## config.mk

```make
export PLATFORM = ihp-sg13g2
export DESIGN_NAME = tff_sync_up_counter
export DESIGN_NICKNAME = d
export VERILOG_FILES = /design/src/rtl/tff_sync_up_counter_pkg.sv /design/src/rtl/tff_sync_up_counter_tff_cell.sv /design/src/rtl/tff_sync_up_counter.sv
export SDC_FILE = /design/constraint.sdc
export NUM_CORES = 1
export LEC_CHECK = 0
export ABC_AREA = 1
export BUFFER_PORTS_ARGS = -buffer_cell sg13g2_buf_2
export CAP_MARGIN = 20
export CORE_AREA = 35 35 98 101
export DETAILED_ROUTE_END_ITERATION = 8
export DIE_AREA = 0 0 133 136
export PLACE_DENSITY = 0.34
export SYNTH_ARGS = -nofsm -noshare
export SYNTH_HDL_FRONTEND = slang
export SYNTH_HIERARCHICAL = 1
export SYNTH_SLANG_ARGS = --single-unit
```

## constraint.sdc

```tcl
create_clock -name CLK -period 1.4 [get_ports CLK]
set_clock_uncertainty 0.1 [all_clocks]
set_input_delay 0.14 -clock CLK [delete_from_list [all_inputs] [get_ports CLK]]
set_output_delay 0.14 -clock CLK [all_outputs]
set_load 0.05 [all_outputs]
```

## src/rtl/tff_sync_up_counter_pkg.sv

```systemverilog
// Shared constants and next-count arithmetic for the T flip-flop counter family.
// Optional feature macro used by the counters: UP_COUNTER_OVF_STICKY_EN.
package tff_sync_up_counter_pkg;

    localparam int CNT_WIDTH_DEF = 4;
    localparam int CNT_MOD_DEF   = 16;

    // Next value of an up count modulo `modulus`, wrapping modulus-1 -> 0.
    function automatic logic [31:0] cnt_next_mod(input logic [31:0] cur, input logic [31:0] modulus);
        logic [31:0] nxt;
        if (cur == modulus - 32'd1) begin
            nxt = 32'd0;
        end else begin
            nxt = cur + 32'd1;
        end
        return nxt;
    endfunction

    // Clamp a parallel-load value: values outside the modulus range load as zero.
    function automatic logic [31:0] cnt_load_val(input logic [31:0] val, input logic [31:0] modulus);
        logic [31:0] res;
        if (val < modulus) begin
            res = val;
        end else begin
            res = 32'd0;
        end
        return res;
    endfunction

endpackage

```

## src/rtl/tff_sync_up_counter_tff_cell.sv

```systemverilog
// Single T flip-flop with synchronous active-high reset; toggles on rising CLK when T=1.
module tff_cell (
    input  logic CLK,
    input  logic RESET,
    input  logic T,
    output logic Q
);

    logic q_q;
    logic q_d;

    always_comb begin
        if (T) begin
            q_d = ~q_q;
        end else begin
            q_d = q_q;
        end
    end

    always_ff @(posedge CLK) begin
        if (RESET) begin
            q_q <= 1'b0;
        end else begin
            q_q <= q_d;
        end
    end

    assign Q = q_q;

endmodule

```

## src/rtl/tff_sync_up_counter.sv

```systemverilog
// Synchronous modulo-MODULUS up counter built from WIDTH T flip-flop cells.
// Define UP_COUNTER_OVF_STICKY_EN to add the sticky OVF flag and its CLR_OVF input.
module tff_sync_up_counter
    import tff_sync_up_counter_pkg::*;
#(
    parameter int WIDTH   = CNT_WIDTH_DEF,
    parameter int MODULUS = CNT_MOD_DEF
) (
    input  logic             CLK,
    input  logic             RESET,
    input  logic             T,
    input  logic             LOAD,
    input  logic [WIDTH-1:0] D,
    output logic [WIDTH-1:0] Q,
    output logic             TC,
`ifdef UP_COUNTER_OVF_STICKY_EN
    input  logic             CLR_OVF,
    output logic             OVF,
`endif
    output logic             CARRY
);

    localparam logic [WIDTH-1:0] MAX_Q = WIDTH'(MODULUS - 1);

    logic [WIDTH-1:0] q_s;
    logic [WIDTH-1:0] next_q_s;
    logic [WIDTH-1:0] toggle_s;
    logic             wrap_s;
    logic             carry_q;
    logic             carry_d;

    // Next-count selection: LOAD beats T beats hold; reset is applied inside the cells.
    always_comb begin
        next_q_s = q_s;
        wrap_s   = 1'b0;
        if (LOAD) begin
            next_q_s = WIDTH'(cnt_load_val(32'(D), 32'(MODULUS)));
        end else if (T) begin
            wrap_s   = (q_s == MAX_Q);
            next_q_s = WIDTH'(cnt_next_mod(32'(q_s), 32'(MODULUS)));
        end else begin
            next_q_s = q_s;
        end
        carry_d = wrap_s;
    end

    // A bit toggles exactly where the current and next counts differ.
    assign toggle_s = q_s ^ next_q_s;

    genvar gi;
    generate
        for (gi = 0; gi < WIDTH; gi++) begin : g_cell
            tff_cell u_cell (
                .CLK  (CLK),
                .RESET(RESET),
                .T    (toggle_s[gi]),
                .Q    (q_s[gi])
            );
        end
    endgenerate

    // Wrap pulse, visible in the cycle the count returns to zero.
    always_ff @(posedge CLK) begin
        if (RESET) begin
            carry_q <= 1'b0;
        end else begin
            carry_q <= carry_d;
        end
    end

`ifdef UP_COUNTER_OVF_STICKY_EN
    logic ovf_q;
    logic ovf_d;

    // Sticky overflow: a wrap sets it and takes precedence over a same-cycle clear.
    always_comb begin
        if (wrap_s) begin
            ovf_d = 1'b1;
        end else if (CLR_OVF) begin
            ovf_d = 1'b0;
        end else begin
            ovf_d = ovf_q;
        end
    end

    // Overflow flag register.
    always_ff @(posedge CLK) begin
        if (RESET) begin
            ovf_q <= 1'b0;
        end else begin
            ovf_q <= ovf_d;
        end
    end

    assign OVF = ovf_q;
`endif

    assign Q     = q_s;
    assign CARRY = carry_q;
    assign TC    = T && (q_s == MAX_Q);

endmodule

```

Word level (Yosys, flattened, before mapping)
Cells that the tools add are included.
{"block": "totals", "reg_bits": 5, "input_bits": 8, "output_inout_bits": 6, "elab_cells": 18}
{"block": "op_classes", "n_addsub": 1, "n_eq_ne": 1, "muxes": 3, "n_bitwise": 6, "n_reduce_logical": 2}
{"operator": "$mux 4", "n": 3}
{"operator": "$not 1->1", "n": 5}
{"operator": "$add 4x1->4 const B", "n": 1}
{"operator": "$eq 4x4->1 const B", "n": 1}
{"operator": "$xor 4x4->4", "n": 1}
{"operator": "$reduce_or 3->1", "n": 1}
{"operator": "$logic_and 1x1->1", "n": 1}

Longest topological paths before layout
Gate-level depths: netlist of the first run.
{"block": "logic_depth", "ltp_word": 5, "depth_mapped": 8, "mapped_depth_nobuf": 8}

Cells and area by module
The synthesis of the first run kept the hierarchy.
{"module": "tff_cell", "instances": 4, "cells_each": 7, "area_each_um2": 103.4, "seq_area_each_um2": 49.0}
{"module": "tff_sync_up_counter", "instances": 1, "cells_each": 33, "area_each_um2": 306.6, "seq_area_each_um2": 49.0}

Least setup slack after synthesis of the first run
OpenSTA, ideal clock, no wires.
{"block": "synth_path", "path_type": "register to output", "start": "register g_cell[2].u_cell.q_q", "end": "output port TC", "arrival_time_ns": 1.156, "required_ns": 1.160, "path_slack_ns": 0.004, "path_stages_with_launch": 3, "path_buffers": 0, "path_cell_list": "dfrbpq_1 -> inv_1 -> nor4_1"}
{"block": "synth_between", "elab_chain_cells": 2}
{"item": "start, declared", "line_no": "tff_sync_up_counter_tff_cell.sv:9", "text": "logic q_q;"}
{"item": "start signal, assigned", "line_no": "tff_sync_up_counter_tff_cell.sv:24", "text": "q_q <= q_d;"}
{"item": "$eq 4x4->1", "line_no": "tff_sync_up_counter.sv:100", "text": "assign TC = T && (q_s == MAX_Q);"}
{"item": "$logic_and 1x1->1", "line_no": "tff_sync_up_counter.sv:100"}
{"item": "end, declared", "line_no": "tff_sync_up_counter.sv:15", "text": "output logic TC,"}
No other way between the ends.

Worst setup path in the final report of the first run
Ends and elaborated chain as after synthesis.

==> results of run 1 <==
## state kept, by name (all words and copies together), names as in the netlist
register	count
CARRY	1
g_cell.u_cell/Q	4
## final timing paths
check                          start                  to  slack [ns]
hold reg to reg   g_cell[3].u_cell/Q  g_cell[3].u_cell/Q        0.27
setup / recovery  g_cell[2].u_cell/Q                  TC        0.35
setup reg to reg  g_cell[0].u_cell/Q  g_cell[3].u_cell/Q        0.50
hold / removal                 RESET  g_cell[2].u_cell/Q        0.12
## cell usage after synthesis
cell type,n
nor3_1,1
nor4_1,1
nand2b_1,3
inv_4,1
and2_1,1
dfrbpq_1,5
nand2_1,9
nand3_1,3
nor2_2,5
inv_2,4
tiehi,5
nor2_1,5
inv_1,6
nand2_2,10
a21oi_1,2
## per-stage QoR
stage / total power (W) / hold slack [ns] / setup WS (ns) / utilization, % / cells
5_1_grt: 0.0004072 / 0.1239 / 0.2730 / 22.90 / 78
3_3_place_gp: 0.0003066 / 0.2703 / 0.5170 / 22.04 / 74
4_1_cts: 0.0003935 / 0.1267 / 0.3337 / 22.90 / 78
6_report: 0.0003856 / 0.1240 / 0.3533 / 22.90 / 78
3_5_place_dp: 0.0003071 / 0.2781 / 0.5076 / 22.04 / 74
2_1_floorplan: 0.0002777 / 0.1443 / 0.004481 / - / 61
## power breakdown
part	switching (W)	internal (W)
logic	0.0000534	0.0000291
clock network	0.0000396	0.0000442
registers	0.0000118	0.000207
total	0.000105	0.000281
## kinds of logic (layout without fill, tap and decap cells)
group,after synthesis,count (layout),synth area share [%]
flops,5,5,34.01
buf+inv,11,28,10.08
compound gates,2,2,2.519
other cells,5,5,5.038
simple gates,38,38,48.36
## cell usage in the layout (no fill, tap or decap), types with 2 or more instances in the layout
master    instances
nand2_2          10
a21oi_1           2
inv_1             7
dfrbpq_1          5
tiehi             5
nand2_1           9
nor2_1            5
nand3_1           3
nor2_2            5
inv_2             4
buf_2            16
nand2b_1          3
## tightest hold or removal path, delay by kind of cell
family	cells	cell delay [ns]
simple gates	2	0.06
buf+inv	2	0.14
## routing by layer
metal | vias up | wire length [microns] | global-route usage (%)
Metal2 | 129 | 796 | 2.662
Metal5 | - | 0 | 0
Metal1 | 208 | - | -
Metal3 | 0 | 827 | 2.541
Metal4 | 0 | 0 | 0
## area by class of cell
type | instances | area [sq um] | area share [%]
Timing Repair Buffer | 13 | 117.9 | 13.54
Sequential cell | 5 | 244.9 | 28.13
Clock inverter | 1 | 5.443 | 0.6250
Inverter | 11 | 72.58 | 8.333
Multi-Input combinational cell | 40 | 366.5 | 42.08
Clock buffer | 3 | 27.22 | 3.125
Tie cell | 5 | 36.29 | 4.167
==> impl_metrics.csv, run 1 <==
group,metric,value,unit
status,status,"finished, final reports clean",
floorplanning,die_w,133,microns
worst_setup_path,reg2reg_depth,7,
worst_setup_path,crit_arrival,0.81,ns
yosys,ys_types,15,
floorplanning,dieArea,18090,sq um
layout,area_delta_synth_final,20.91,%
run,maxCapViolCount,0,
drt,drcViolationCount,0,
timing,max_slew_margin,94.19,%
global_routing,grt_max_degree,8,
worst_hold_path,min_path_cells,4,
clock_tree,clk_latency,0.15,ns
worst_setup_path,worstPathMaxFanout,6,
layout,design_area,870.9,sq um
pwr,vdd_drop_max,2.060,mV
yosys,netlist.area_leader.share,34.01,%
drt,vias,337,
timing,post-route-min-period,1.047,ns
pwr,power_density,442.8,nW/um^2
timing,setup_tns,0,ns
worst_setup_path,crit_path_start_kind,"flip-flop",
clock_tree,cts_setup_buffers,0,
yosys,yosys_warnings,7,
global_routing,grt_pass1_vias,354,
worst_hold_path,hold_class,"in2reg",
pwr,power_leakage,183.1,nW
placement,dpl_cell_area,838.3,sq um
worst_setup_path,cp-end-kind,"output pin",
worst_setup_path,slowest_delay,0.24,ns
global_routing,grt_pass1_wl,2282,microns
yosys,yosysTopAreaCell,"dfrbpq_1",
floorplanning,rows,16,
global_routing,grtUsageTotal,1.301,%
timing,period_share,74.76,%
yosys,syn-instance-count,61,
yosys,synth_area,720.3,sq um
floorplanning,initial_core_util,18.94,%
yosys,yosysSeqAreaShare,34.01,%
timing,rsz0062_at_grt,"false",
layout,fillerInstances,288,
floorplanning,taps,0,
timing,worst_pin_slew,0.1458,ns
worst_setup_path,path_delay_family,"buffers and inverters",
global_routing,grt-ovfl-total,0,
clock_tree,cts_tree,"done",
clock_tree,cts.clk_slew.worst_paths,0.04,ns
floorplanning,core_area,3803,sq um
drt,drt_first_pass_iters,2,
layout,nNetsFinal,87,
clock_tree,clk_path_buf_depth,2,
layout,antenna_cells,0,
clock_tree,ctsResizeCount,0,
worst_setup_path,cp_slowest_cell,"dfrbpq_1",
timing,drv_fanout,0,
yosys,syn_area_per_cell,11.81,sq um
worst_setup_path,worst-path-stages,3,
worst_setup_path,worst_ep_required_time,1.16,ns
clock_tree,cts_made_buffers,3,
placement,place.detailed.hpwl,1398,microns
yosys,synthTopCellsByArea,"dfrbpq_1 (34%), nand2_2 (15%), nand2_1 (9.1%)",
layout,layout-drive-gt1-share,46.15,%
drt,drt_iter0_markers,6,
timing,finalSetupViolCount,0,
placement,place_congestion,0.4801,
drt,routed_wl,1623,microns
floorplanning,io_pins,14,
drt,via_per_inst,4.321,
placement,port_buffers,13,
clock_tree,clock_sinks,5,
timing,slew_violations,0,
worst_setup_path,path_cells,"inv_1, nor4_1, buf_2",
drt,final_antenna_net_count,0,
drt,wire_per_inst,20.81,microns
yosys,synth_nets,69,
worst_setup_path,critPathKind,"reg2out",
yosys,ys_ff_latch,5,
clock_tree,htree_levels,1,
clock_tree,ctsHoldBuffers,0,
floorplanning,die_y,136,microns
global_routing,antenna_found_initial,0,
worst_setup_path,path_buf_inv,2,
timing,hold_viol,0,
timing,clock.fmax,0.9554,GHz
clock_tree,root_buffer,"buf_2",
Power figures use the tool's default switching activity.
==> run 2, diff against run 1 <==
- PLACE_DENSITY: 0.34 -> 0.35
- clock period: 1.4 -> 0.8 ns (I/O delays scaled with it)
==> impl_metrics.csv, run 2 (synthesis gave the netlist of run 1 again) <==
group,metric,value,unit
layout,layout_commonest_cell,"buf_2",
drt,vias,402,
floorplanning,dieArea,18090,sq um
floorplanning,taps,0,
global_routing,grt_pass1_vias,423,
worst_setup_path,crit_path_start_kind,"flip-flop",
layout,fillerInstances,272,
worst_hold_path,min_from,"RESET",
drt,final_antenna_net_count,0,
worst_hold_path,hold_class,"in2reg",
worst_setup_path,r2r-end,"g_cell[1].u_cell/Q",
timing,slew_violations,0,
worst_setup_path,cp-end-kind,"output pin",
layout,seqCellArea,252.2,sq um
timing,worst_pin_slew,0.1568,ns
placement,place.detailed.hpwl,1456,microns
worst_setup_path,path_cells,"inv_2, nor4_2, buf_8",
timing,setup_tns,-0.1380,ns
timing,finalSetupViolCount,3,
timing,max_slew_margin,93.75,%
worst_hold_path,min_path_cells,4,
placement,dpl_cell_area,918.1,sq um
worst_setup_path,cp_slowest_cell,"dfrbpq_2",
drt,drcViolationCount,0,
placement,place_congestion,0.4793,
layout,layout-drive-gt1-share,59.34,%
status,status,"finished, violations left",
global_routing,grt_max_degree,6,
worst_setup_path,critPathKind,"reg2out",
clock_tree,root_buffer,"buf_2",
worst_setup_path,worst-path-stages,3,
worst_setup_path,r2r_setup_slack,-0.04,ns
worst_setup_path,startpoint,"g_cell[2].u_cell/Q",
clock_tree,clk_path_buf_depth,2,
worst_setup_path,path_delay_family,"flip-flops",
pwr,intPower,0.0005652,W
pwr,p_seq_share,49.3,%
layout,multiInputGateArea,391.9,sq um
floorplanning,die_y,136,microns
pwr,p_sw,0.0002026,W
global_routing,grt-ovfl-total,0,
pwr,pwr-share-clk,19.0,%
timing,clock.fmax,1.133,GHz
clock_tree,cts_made_buffers,3,
layout,layout_common_cells,"buf_2 (16), nand2_2 (13), buf_8 (7)",
floorplanning,io_pins,14,
drt,routed_wl,1706,microns
drt,wire_per_inst,18.75,microns
status,violations,"negative setup slack",
global_routing,grtUsageTotal,1.356,%
timing,drv_fanout,0,
layout,area_delta_synth_final,54.91,%
clock_tree,ctsHoldBuffers,0,
drt,via_per_inst,4.418,
worst_setup_path,path_buf_inv,2,
pwr,swShare,26.38,%
timing,rsz0062_at_grt,"true",
timing,hold_viol,0,
layout,design_area,1116,sq um
drt,drt_iter0_markers,10,
placement,dp_slack,-0.007904,ns
timing,fin_ws,-0.08246,ns
clock_tree,cts.clk_slew.worst_paths,0.04,ns
clock_tree,cts_tree,"done",
floorplanning,initial_core_util,18.94,%
layout,largest_reg_flops,4,
run,maxCapViolCount,0,
global_routing,grt_pass1_wl,2527,microns
placement,port_buffers,13,
floorplanning,core_area,3803,sq um
clock_tree,clock_sinks,5,
worst_setup_path,worstPathMaxFanout,3,
floorplanning,die_w,133,microns
worst_hold_path,min_to,"g_cell[0].u_cell/Q",
worst_setup_path,reg2reg_depth,7,
timing,post-route-min-period,0.8825,ns
floorplanning,rows,16,
global_routing,antenna_found_initial,0,
clock_tree,htree_levels,1,
pwr,vdd_drop_max,6.220,mV
pwr,power_leakage,173.6,nW
worst_setup_path,slowest_delay,0.20,ns
clock_tree,clk_latency,0.14,ns
worst_setup_path,r2r-start,"g_cell[0].u_cell/Q",
pwr,pwr-share-comb,31.7,%
pwr,power_density,688.3,nW/um^2
worst_setup_path,crit_arrival,0.70,ns
layout,nNetsFinal,100,
layout,utilization,29.34,%
drt,drt_first_pass_iters,2,
timing,period_share,110.3,%
worst_setup_path,worst_ep_required_time,0.62,ns
layout,antenna_cells,0,
[run 2: cell types whose count changed in the layout (fill, tap and decap cells not counted), moves of 2 or more]
cell / previous run / this run
buf_1: 0 / 6
buf_8: 0 / 7
dfrbpq_1: 5 / 1
dfrbpq_2: 0 / 4
inv_1: 7 / 5
inv_2: 4 / 6
nand2_1: 9 / 6
nand2_2: 10 / 13
[run 2: timing repair]
item,4_1_cts,5_1_grt
gates resized for setup,7,16
pin swaps,1,3
setup endpoints to repair,5,9
setup buffers,3,2
[run 2: worst max-delay path by stage]
stage,end,slack [ns]
after floorplan,TC,-0.12
after global placement,g_cell[2].u_cell/Q,0.003
after detailed placement,g_cell[3].u_cell/Q,-0.008
after CTS,TC,-0.11
after global routing,TC,-0.14
final,TC,-0.08
[run 2: final cells by class]
| cell class | count | area share (%) |
|---|---|---|
| clock inverter | 1 | 0.4878 |
| sequential | 5 | 22.60 |
| multi-input combinational | 40 | 35.12 |
| timing repair buffer | 26 | 29.27 |
| tie | 5 | 3.252 |
| clock buffer | 3 | 2.439 |
| inverter | 11 | 6.829 |
[run 2: routing by layer]
metal	track usage [%]	wire (microns)	vias up
Metal1	-	-	236
Metal5	0	0	-
Metal4	0	0	0
Metal2	2.637	828	166
Metal3	2.756	877	0
[run 2: through the flow]
step,total power [W],std cells,hold WS (ns)
finish,0.0007680,91,0.06581
global route,0.0008135,91,0.06840
CTS,0.0007288,89,0.06495
detailed placement,0.0005590,82,0.2263
global placement,0.0005591,82,0.2267
floorplan,0.0004949,61,0.08424
[run 2: tightest hold or removal path, cell delays in order]
cell     delay [ns]
buf_2          0.10
inv_2          0.04
nand2_2        0.03
nor2_2         0.02
[run 2: power by group through the flow]
stage	combinational, W	sequential (W)	clock [W]
3_3_place_gp	0.000172	0.000387	0
3_5_place_dp	0.000172	0.000387	0
5_1_grt	0.000266	0.000379	0.000168
4_1_cts	0.000198	0.000379	0.000152
6_report	0.000244	0.000378	0.000146
2_1_floorplan	0.0000704	0.000424	0
==> run 3, diff against run 2 <==
--- a/constraint.sdc
+++ b/constraint.sdc
@@ -4,2 +4,2 @@
 set_output_delay 0.08 -clock CLK [all_outputs]
-set_load 0.05 [all_outputs]
+set_load 0.005 [all_outputs]
==> impl_metrics.csv, run 3 (synthesis gave the netlist of run 1 again) <==
group,metric,value,unit
clock_tree,cts_made_buffers,3,
global_routing,grt_pass1_wl,2685,microns
layout,largest_reg_flops,4,
floorplanning,initial_core_util,18.94,%
floorplanning,taps,0,
timing,clock.fmax,1.151,GHz
clock_tree,clk_latency,0.15,ns
worst_setup_path,crit_arrival,0.69,ns
pwr,intPower,0.0005256,W
timing,period_share,108.6,%
placement,place_congestion,0.4720,
global_routing,antenna_found_initial,0,
layout,stdcell_count,89,
placement,dp_cells,81,
layout,layout_common_cells,"buf_2 (21), nand2_2 (15), inv_2 (7), nor2_2 (6)",
placement,port_buffers,13,
layout,nNetsFinal,98,
clock_tree,cts.clk_slew.worst_paths,0.05,ns
timing,drv_fanout,0,
timing,finalSetupViolCount,3,
pwr,power_density,681.8,nW/um^2
drt,vias,385,
pwr,vdd_drop_max,3.031,mV
pwr,power_leakage,172.5,nW
worst_setup_path,cp-end-kind,"output pin",
worst_setup_path,reg2reg_depth,9,
clock_tree,cts_tree,"done",
drt,drcViolationCount,0,
global_routing,grt_pass1_vias,435,
placement,place.detailed.hpwl,1456,microns
worst_setup_path,worst_ep_required_time,0.62,ns
global_routing,grt_max_degree,6,
timing,rsz0062_at_grt,"true",
status,violations,"negative setup slack",
drt,drt_iter0_markers,6,
run,maxCapViolCount,0,
pwr,p_sw,0.0001695,W
layout,layout_commonest_cell,"buf_2",
pwr,p_seq_share,54.2,%
pwr,pwr-share-clk,21.4,%
timing,hold_viol,0,
timing,slew_violations,0,
layout,fillerInstances,298,
timing,hold_slack,0.06075,ns
timing,max_slew_margin,95.38,%
worst_setup_path,worstPathMaxFanout,2,
global_routing,grt-ovfl-total,0,
worst_setup_path,critPathKind,"reg2out",
timing,worst_pin_slew,0.1158,ns
global_routing,grtUsageTotal,1.439,%
clock_tree,clk_path_buf_depth,2,
drt,via_per_inst,4.326,
worst_hold_path,min_path_cells,4,
clock_tree,htree_levels,1,
timing,post-route-min-period,0.8685,ns
timing,fin_ws,-0.06848,ns
clock_tree,root_buffer,"buf_2",
drt,wire_per_inst,19.60,microns
layout,antenna_cells,0,
layout,utilization,26.81,%
status,status,"finished, violations left",
floorplanning,io_pins,14,
floorplanning,dieArea,18090,sq um
drt,drt_first_pass_iters,2,
worst_hold_path,hold_class,"in2reg",
floorplanning,rows,16,
worst_setup_path,crit_path_start_kind,"flip-flop",
floorplanning,die_y,136,microns
pwr,pwr-share-comb,24.5,%
pwr,swShare,24.38,%
clock_tree,clock_sinks,5,
drt,final_antenna_net_count,0,
drt,routed_wl,1744,microns
layout,layout-drive-gt1-share,61.80,%
floorplanning,die_w,133,microns
layout,area_delta_synth_final,41.56,%
floorplanning,core_area,3803,sq um
## run 3: cell count changes in the layout (fill, tap and decap cells not counted), sizes merged
cell and change:
buf -2
## run 3: final timing paths
kind,endpoint,from,slack [ns]
worst max-delay path,TC,g_cell[1].u_cell/Q,-0.07
worst min-delay path,g_cell[2].u_cell/Q,RESET,0.06
worst max register to register,g_cell[0].u_cell/Q,g_cell[0].u_cell/Q,-0.06
worst min register to register,CARRY,g_cell[3].u_cell/Q,0.27
## run 3: routing by layer
layer	GRT usage [%]	share of wire [%]	routed length, microns
Metal2	3.195	54	944
Metal3	2.619	46	799
Metal4	0	0	0
Metal5	0	0	0
## run 3: what timing repair did
action                                  CTS  global route
hold buffers                              0             0
gates cloned                              0             0
setup buffers                             2             2
gates resized for setup                   9             9
pin swaps                                 0             3
endpoints found under the setup margin    2             6
## run 3: power groups by stage
stage / Sequential [W] / Clock (W) / Combinational (W)
finish: 0.000377 / 0.000149 / 0.000170
global route: 0.000378 / 0.000168 / 0.000192
CTS: 0.000377 / 0.000158 / 0.000151
detailed placement: 0.000382 / 0 / 0.000133
global placement: 0.000382 / 0 / 0.000135
floorplan: 0.000386 / 0 / 0.0000682
## run 3: per-stage QoR
| step | instance area (sq um) | TNS, ns | worst slack, ns | power, W |
|---|---|---|---|---|
| 6_report | 1020 | -0.1509 | -0.06848 | 0.0006953 |
| 5_1_grt | 1020 | -0.3910 | -0.1285 | 0.0007381 |
| 4_1_cts | 968.9 | -0.1316 | -0.08911 | 0.0006858 |
| 3_5_place_dp | 890.9 | -0.007092 | -0.007092 | 0.0005154 |
| 3_3_place_gp | 890.9 | -0.005354 | -0.005354 | 0.0005165 |
| 2_1_floorplan | 722.1 | 0 | 0.002575 | 0.0004542 |
## run 3: critical path, cell delays in order, from the launching register on
cell      delay [ns]
dfrbpq_2        0.20
nand2_2         0.06
buf_2           0.08
nor4_2          0.10
buf_2           0.11
## run 3: area by class of cell
type | instances | area (sq um) | area share (%)
sequential | 5 | 250.4 | 24.56
inverter | 11 | 78.02 | 7.651
clock buffer | 3 | 27.22 | 2.669
multi-input combinational | 40 | 399.2 | 39.15
timing repair buffer | 24 | 223.2 | 21.89
clock inverter | 1 | 5.443 | 0.5338
tie | 5 | 36.29 | 3.559
